**config.mk**
```make
export PLATFORM = asap7
export DESIGN_NAME = wf68k30l_multiplier
export DESIGN_NICKNAME = d
export VERILOG_FILES = /design/src/rtl/wf68k30l_multiplier.sv
export SDC_FILE = /design/constraint.sdc
export NUM_CORES = 1
export LEC_CHECK = 0
export ABC_AREA = 1
export BUFFER_PORTS_ARGS = -buffer_cell BUFx2_ASAP7_75t_R
export CAP_MARGIN = 25
export CORE_MARGIN = 1
export CORE_UTILIZATION = 45
export CORNER = TC
export DETAILED_ROUTE_END_ITERATION = 10
export PLACE_DENSITY_LB_ADDON = 0.08
export REMOVE_ABC_BUFFERS = 1
export SLEW_MARGIN = 30
export SYNTH_ARGS = -nofsm -noshare
export SYNTH_HDL_FRONTEND = slang
export SYNTH_SLANG_ARGS = --single-unit
```
**constraint.sdc**
```tcl
# times in ps, capacitances in fF
create_clock -name CLK -period 710 [get_ports CLK]
set_input_delay 71 -clock CLK [delete_from_list [all_inputs] [get_ports CLK]]
set_output_delay 71 -clock CLK [all_outputs]
set_load 0.5 [all_outputs]
```
**src/rtl/wf68k30l_multiplier.sv**
```systemverilog
// Core opcode/size constants and the MULU/MULS shift-add multiplier.
// One partial-product bit per clock on operand magnitudes; the sign is restored at the end.
package wf68k30l_pkg;
  localparam logic [6:0] MULS = 7'd52;
  localparam logic [6:0] MULU = 7'd53;
  localparam logic [1:0] BYTE = 2'b00;
  localparam logic [1:0] WORD = 2'b01;
  localparam logic [1:0] LONG = 2'b10;
endpackage

module wf68k30l_multiplier
  import wf68k30l_pkg::*;
(
  input  logic        CLK,
  input  logic        RESET_N,
  input  logic [6:0]  OP,
  input  logic [6:0]  OP_IN,
  input  logic [1:0]  OP_SIZE,
  input  logic        ALU_INIT,
  input  logic [15:0] BIW_1,
  input  logic [31:0] OP1,
  input  logic [31:0] OP2,
  output logic [31:0] PRODUCT_HI,
  output logic [31:0] PRODUCT_LO,
  output logic        VFLAG_MUL,
  output logic        MUL_RDY
);

  typedef enum logic [1:0] {
    MUL_IDLE,
    MUL_INIT,
    MUL_CALC
  } t_mul_state;

  t_mul_state  r_state;
  t_mul_state  w_state_next;

  logic        r_neg,    w_neg_next;
  logic        r_signed, w_signed_next;
  logic        r_long,   w_long_next;
  logic        r_long64, w_long64_next;
  logic [5:0]  r_cnt,    w_cnt_next;
  logic [63:0] r_acc,    w_acc_next;
  logic [63:0] r_mcand,  w_mcand_next;
  logic [31:0] r_mplier, w_mplier_next;
  logic [31:0] r_prod_hi, w_prod_hi_next;
  logic [31:0] r_prod_lo, w_prod_lo_next;
  logic        r_vflag,  w_vflag_next;
  logic        r_rdy,    w_rdy_next;

  logic        w_is_signed;
  logic        w_is_long;
  logic [31:0] w_op1_ext;
  logic [31:0] w_op2_ext;
  logic [31:0] w_op1_mag;
  logic [31:0] w_op2_mag;
  logic [63:0] w_acc_sum;
  logic [63:0] w_result;
  logic        w_vflag;
  logic        w_start;
  logic        w_unused;

  assign w_unused    = ^{BIW_1[15:11], BIW_1[9:0]};
  assign w_start     = ALU_INIT && ((OP_IN == MULS) || (OP_IN == MULU));
  assign w_is_signed = (OP == MULS);
  assign w_is_long   = (OP_SIZE == LONG);

  assign w_op1_ext = w_is_long   ? OP1 :
                     w_is_signed ? {{16{OP1[15]}}, OP1[15:0]} : {16'h0000, OP1[15:0]};
  assign w_op2_ext = w_is_long   ? OP2 :
                     w_is_signed ? {{16{OP2[15]}}, OP2[15:0]} : {16'h0000, OP2[15:0]};

  // 32'h8000_0000 negates to itself, which read unsigned is exactly 2^31.
  assign w_op1_mag = (w_is_signed && w_op1_ext[31]) ? (~w_op1_ext + 32'd1) : w_op1_ext;
  assign w_op2_mag = (w_is_signed && w_op2_ext[31]) ? (~w_op2_ext + 32'd1) : w_op2_ext;

  assign w_acc_sum = r_acc + (r_mplier[0] ? r_mcand : 64'h0);
  assign w_result  = r_neg ? (~w_acc_sum + 64'd1) : w_acc_sum;

  // Only the 32-bit long form can overflow; the result must fit Dl alone.
  assign w_vflag = r_long && !r_long64 &&
                   (r_signed ? (w_result[63:32] != {32{w_result[31]}})
                             : (w_result[63:32] != 32'h0));

  always_comb begin
    w_state_next   = r_state;
    w_neg_next     = r_neg;
    w_signed_next  = r_signed;
    w_long_next    = r_long;
    w_long64_next  = r_long64;
    w_cnt_next     = r_cnt;
    w_acc_next     = r_acc;
    w_mcand_next   = r_mcand;
    w_mplier_next  = r_mplier;
    w_prod_hi_next = r_prod_hi;
    w_prod_lo_next = r_prod_lo;
    w_vflag_next   = r_vflag;
    w_rdy_next     = 1'b0;
    case (r_state)
      MUL_IDLE: begin
        if (w_start) begin
          w_state_next = MUL_INIT;
        end
      end
      MUL_INIT: begin
        w_signed_next = w_is_signed;
        w_long_next   = w_is_long;
        w_long64_next = BIW_1[10];
        w_neg_next    = w_is_signed && (w_op1_ext[31] ^ w_op2_ext[31]);
        if ((w_op1_mag == 32'h0) || (w_op2_mag == 32'h0)) begin
          w_prod_hi_next = 32'h0;
          w_prod_lo_next = 32'h0;
          w_vflag_next   = 1'b0;
          w_rdy_next     = 1'b1;
          w_state_next   = MUL_IDLE;
        end else begin
          w_cnt_next    = w_is_long ? 6'd32 : 6'd16;
          w_acc_next    = 64'h0;
          w_mcand_next  = {32'h0, w_op2_mag};
          w_mplier_next = w_op1_mag;
          w_state_next  = MUL_CALC;
        end
      end
      MUL_CALC: begin
        w_acc_next    = w_acc_sum;
        w_mcand_next  = {r_mcand[62:0], 1'b0};
        w_mplier_next = {1'b0, r_mplier[31:1]};
        w_cnt_next    = r_cnt - 6'd1;
        if (r_cnt == 6'd1) begin
          w_prod_hi_next = w_result[63:32];
          w_prod_lo_next = w_result[31:0];
          w_vflag_next   = w_vflag;
          w_rdy_next     = 1'b1;
          w_state_next   = MUL_IDLE;
        end
      end
      default: begin
        w_state_next = MUL_IDLE;
      end
    endcase
  end

  always_ff @(posedge CLK) begin
    if (!RESET_N) begin
      r_state   <= MUL_IDLE;
      r_neg     <= 1'b0;
      r_signed  <= 1'b0;
      r_long    <= 1'b0;
      r_long64  <= 1'b0;
      r_cnt     <= 6'd0;
      r_acc     <= 64'h0;
      r_mcand   <= 64'h0;
      r_mplier  <= 32'h0;
      r_prod_hi <= 32'h0;
      r_prod_lo <= 32'h0;
      r_vflag   <= 1'b0;
      r_rdy     <= 1'b0;
    end else begin
      r_state   <= w_state_next;
      r_neg     <= w_neg_next;
      r_signed  <= w_signed_next;
      r_long    <= w_long_next;
      r_long64  <= w_long64_next;
      r_cnt     <= w_cnt_next;
      r_acc     <= w_acc_next;
      r_mcand   <= w_mcand_next;
      r_mplier  <= w_mplier_next;
      r_prod_hi <= w_prod_hi_next;
      r_prod_lo <= w_prod_lo_next;
      r_vflag   <= w_vflag_next;
      r_rdy     <= w_rdy_next;
    end
  end

  assign PRODUCT_HI = r_prod_hi;
  assign PRODUCT_LO = r_prod_lo;
  assign VFLAG_MUL  = r_vflag;
  assign MUL_RDY    = r_rdy;

endmodule
```
* Word-level counts from Yosys, hierarchy flattened
Index checks and enable logic that the tools add are counted. Widths: inputs -> output; s select.
Operators by class: reductions and logical operators 17, add/subtract/negate cells 5, muxes and demuxes 33, equal/unequal tests 12, bitwise gates (word level) 4
Operators with widths (count):
- $mux 32 | 10
- $mux 64 | 4
- $pmux 64 s2 | 2
- $pmux 32 s2 | 3
- $add 32x1->32 const B | 2
- $add 64x1->64 const B | 1
- $add 64x64->64 | 1
- $logic_not 32->1 | 2
- $not 32->32 | 2
- $not 64->64 | 1
- $ne 32x32->1 | 1
- $reduce_bool 32->1 | 1
- $eq 7x6->1 const B | 3
- $mux 6 | 2
- $pmux 6 s2 | 1
- $ne 2x2->1 const B | 4
- $eq 6x1->1 const B | 1
- $logic_and 1x1->1 | 6
- $mux 2 | 3
- $pmux 2 s3 | 1
- $sub 6x1->6 const B | 1
- $mux 1 | 5
- $eq 2x2->1 const B | 2
- $pmux 1 s2 | 2
- other kinds (8) | 10
Word-level totals: logic and storage cells 84, flip-flop bits (word level) 238, output and inout port bits 66, input port bits 99

* Depth between registers and ports, before layout
depth after elaboration 10, depth in mapped cells 31, gate-level depth less buffers 29

* Worst setup path before layout
No wires, ideal clock.
path type reg2reg, from reg r_mplier[0], to reg r_vflag (netlist: VFLAG_MUL), clock period less this slack 677.8 ps, setup time 21.5 ps, buffers on the path 4, data required time 688.5 ps, setup slack 32.2 ps, stages on the path, launching flop included 29, data arrival time 656.3 ps, cells stage by stage DFFHQNx1 BUFx12f BUFx12f BUFx12f NOR2x2 NAND2x2 FAx1 BUFx2 NAND3x1 OAI21x1 AOI21x1 XOR2x2 NAND2x1 NOR3x2 NAND2x2 NOR2x2 NAND3x1 OAI21x1 NAND2x1 NOR2x1 XOR2x2 NOR2x1 NAND2x1 NOR2x1 NAND2x1 NOR2x1 AOI21x1 OAI21x1 AOI21x1
On the way: cells in the longest elaborated chain, start to end 10, elaborated cells on any way between the ends 11, those cells by class add/sub (2); eq/ne (1); mux (5); bitwise (1); reduce/logical (2)
RTL lines:
- from (decl) | line 45 | logic [31:0] r_mplier, w_mplier_next;
- from (signal assigned) | line 167 | r_mplier <= w_mplier_next;
- $mux 64 (*) | line 77 | assign w_acc_sum = r_acc + (r_mplier[0] ? r_mcand : 64'h0);
- $add 64x64->64 (*) | line 77
- $not 64->64 | line 78 | assign w_result = r_neg ? (~w_acc_sum + 64'd1) : w_acc_sum;
- $add 64x1->64 | line 78
- $mux 64 (*) | line 78
- $ne 32x32->1 or $reduce_bool 32->1 (tied branches) | line 82, 83
- $mux 1 (*) | line 82 | (r_signed ? (w_result[63:32] != {32{w_result[31]}})
- $logic_and 1x1->1 (*) | line 81 | assign w_vflag = r_long && !r_long64 &&
- $mux 1 (*) | line 129 | if (r_cnt == 6'd1) begin
- $pmux 1 s2 (*) | line 99 | case (r_state)
- to (signal assigned) | line 170 | r_vflag <= w_vflag_next;
- to (decl) | line 48 | logic r_vflag, w_vflag_next;
Every way passes the cells marked *; elsewhere a longest branch is shown, timed or not. The select of a mux whose other input is x is not followed. A chain may end at the register's enable or synchronous reset.

* Final worst setup path
Ends and elaborated chain as after synthesis.

==> results.md <==
* GR Util M4 at under 10%
* Area of the core at around 810 um^2
* CTS HTree Levels at 1
* Async SR Flop Fraction at 0%
* Max FO, Critical Path at around 50
* Area used by multi-input combinational logic at between 200 and 300 um^2
* DIE HEIGHT at slightly above 30 um
* Largest clock skew in the final design at between 8 and 9 ps
* Final Power at about 0.80 mW
* Dominant cells by area after synthesis: DFFHQNx1 19%, NOR2x1 11%, NAND2x1 8.6%
* Yosys reg bits at roughly 240
* Post-synthesis cell type count at 51
* Area of all sequential standard cells at 69.4 um^2
* Xor-xnor portion of the synthesized cell area at under 10%
* Category of the worst setup path launch point: flop
* Run status: finished with violations
* Proportion of netlist area held by the largest area contributor at 18.9%
* I/O pin cnt at ~170
* M3 usage in global routing at a little over a quarter
* Ys Warns at 1
* M2 Resource Use GR at 27.0%
* Cell taking the most area after synthesis: DFFHQNx1
* Maximum number of pins on one net before global-route repair at between 100 and 150
* Slew of the pin with the lowest slew margin at around 200 ps
* Adder-cell share of the synthesized area at less than 1%
* Initial cell density of the core at a little under half
* Number of buffers created by CTS at 17
* Total power density per cell area at between 1500 and 2000 mW/mm^2
* Area growth from synthesis to final layout at 12.0%
* Hold/Removal Path Class: in -> reg
* Count of nets left with antenna violations after detail routing at 0
* Setup repair after global routing missed its margin: yes
* Count of fill cells added during filler insertion at around 4500
* Cells after DPL at 3796
* Cell Rows at approximately 110
* IR drop worst, VDD at between 0.001 and 0.0015 V
* Endpoint type of the worst setup path: flop
* Final Setup Violations at 1
* Fraction of final layout cells with drive strength greater than 1 at a little under a third
* Worst Path Required at 775 ps
* Total track usage at about an eighth
* Slew Limit Fails at 0
* Port buffer count at around 150
* Final worst-path cycle share at 103%
* Failing checks: setup timing
* Crit-path slowest cell: DFFHQNx3
* Crit-path leading delay family: simple AND/OR/NAND/NOR gates
* Post-synthesis compound-gate area fraction at ~29%
* # nets final at ~3700
* Total clock sinks at 238
* CTS tree: built
* Most common cell in the synthesized netlist: INVx1
* Detailed-router iteration count before antenna repair at 4
* Seq/Total Area, Yosys at a little under a fifth
* Category of the most critical setup path: reg -> reg
* Commonest cells post-synth: 459 x INVx1, 448 x NOR2x1, 362 x NAND2x1
* Max-Cap Viols at 0
* Detailed router's first-iteration violation count at around 560
* Worst slew margin at between 30% and 40%
* Crit path largest cell delay at roughly 72 ps
* Clock transition at path regs at 17 ps
* Hold Vio Cnt, Final at 0
* Clock root buffer: BUFx8
* Routed wire per std cell at 2.41 um
* Grt ovf at 0
* Clock insertion delay at the later pin of the skew report at ~90 ps
* Setup WS post-layout at -21.5 ps
* Non-filler cells, final at roughly 3900
* Most used routing layer: M2
* WP data arrival at between 700 and 800 ps
* Simple logic cell fraction of the synthesized area at approximately a third
* Instance count of the mapped netlist at roughly 3300
* Critical path buffer and inverter count at 6
* Minimum clock period after layout at between 700 and 800 ps
* Wire length of the first global-routing pass at ~14 mm
* Main combinational cell family by area after synthesis: simple AND/OR/NAND/NOR gates
* Clk buf depth at 3
* Area of the mapped netlist at approximately 370 um^2
* Maximum clock frequency at about 1400 MHz
* Detailed-route via count at 28300
* Total detailed-routing wirelength at a little over 9 mm
* Number of DRC violations after detailed routing at 0
* RePlAce Congestion at between 0.6 and 0.7
* Die Span X at around 30 um
* Post-detailed-placement half-perimeter wirelength at 7.68 mm
* Antenna Cells at 0
* Die Area at 933 um^2
* Leakage power at between 400 and 500 nW
* Primary FF master, synth: DFFHQNx1
* Vias in the first global route at between 20000 and 30000
* Post-synthesis area per instance at 0.113 um^2
* Detail-routed via count per cell at 7.31
==> power breakdown <==
part | leakage [nW] | switching, mW | total [mW] | internal [mW]
clock | 10.2 | 0.153 | 0.344 | 0.190
combinational | 390 | 0.0309 | 0.0519 | 0.0207
sequential | 52.2 | 0.000481 | 0.400 | 0.399
==> path summary, 6_finish.rpt <==
path                start      endpoint  slack (ps)  depth (start not counted)
min reg2reg  r_mplier[19]  r_mplier[19]          68                          2
max reg2reg   r_mplier[0]     VFLAG_MUL         -21                         27
max           r_mplier[0]     VFLAG_MUL         -21                         27
min              OP_IN[1]    r_state[0]           8                          3
==> through the flow <==
| step | setup TNS, ps | setup slack [ps] | utilization [%] | instance area, um^2 | hold WS (ps) |
|---|---|---|---|---|---|
| final | -21.5 | -21.5 | 50.8 | 411 | 7.73 |
| after global placement | 0 | 2.86 | 48.9 | 395 | 66.4 |
| after floorplan | -225239 | -1281 | - | 353 | 65.1 |
| after detailed placement | -2.28 | -2.28 | 48.9 | 395 | 67.6 |
| after global routing | -38.3 | -38.3 | 50.8 | 411 | 1.43 |
| after CTS | 0 | 0.306 | 50.5 | 408 | 1.93 |
==> cell type report <==
type,instances,area share (%)
Multi-Input combinational cell,2410,64.2
Sequential cell,238,16.9
Timing Repair Buffer,451,10.1
Inverter,484,5.30
Tap cell,263,1.87
Clock buffer,28,1.60
Clock inverter,2,0.0532
==> registers in the layout, summed over array words and instances (netlist names) <==
signal and flops:
r_acc 64, r_mcand 64, PRODUCT_HI 32, PRODUCT_LO 32, r_mplier 32, r_cnt 6
r_state 2, MUL_RDY 1, VFLAG_MUL 1, r_long 1, r_long64 1, r_neg 1
r_signed 1
==> cells in the final DEF (no fill, tap or decap), types with 15 or more instances in the layout <==
cell type,Yosys,final
XOR2x2,161,161
OR3x1,99,99
BUFx3,11,255
NOR3x1,34,34
NAND2x1,362,348
AND3x1,75,75
OA211x2,36,36
INVx1,459,452
NOR2x1,448,434
OA22x2,28,28
OAI22x1,93,93
AO32x1,36,36
OA21x2,93,93
INVx2,20,25
BUFx16f,4,15
BUFx2,75,150
NAND3x1,55,53
AOI21x1,242,242
BUFx6f,16,36
AO21x1,139,139
DFFHQNx1,238,236
NOR2x2,25,39
OAI21x1,233,233
NAND2x2,43,57
AND2x2,141,140
==> timing repair <==
item | in CTS | in global routing
hold buffers | 1 | 0
gates cloned | 2 | 0
hold endpoints to repair | 1 | 0
resized for setup | 43 | 5
setup buffers | 37 | 6
pin swaps | 69 | 27
setup endpoints to repair | 1 | 1
==> worst reg2reg max path: stages, from the launching register on <==
cell and delay (ps):
DFFHQNx3 72, BUFx6f 27, BUFx12f 22, OR3x1 97, NAND2x1 27, INVx2 20
NAND2x2 26, BUFx3 25, OAI21x1 14, AOI21x1 25, OAI21x1 18, AOI21x1 23
BUFx3 25, INVx1 9, OAI21x1 13, NAND2x1 14, NAND2x1 27, NOR2x1 21
NAND2x1 24, OAI21x1 18, NAND3x1 27, NAND2x1 26, AND2x2 32, NAND3x1 18
NOR2x1 16, AOI21x1 16, OAI21x1 15, AOI21x1 13
==> logic make-up after synthesis <==
kind of cell	count (synthesis)
and+or+nand+nor	1317
AOI/OAI and AO/OA	915
buffers and inverters	610
DFF	238
xor gates and xnor gates	177
adders and majority gates	1
==> metal layers <==
metal / vias up / routed length, um
M1: 11300 / -
M2: 15800 / 3670
M5: 0 / 238
M3: 1073 / 4870
M7: - / 0
M4: 157 / 542
M6: 0 / 0
Note: power is estimated with default switching activity, not from simulation.
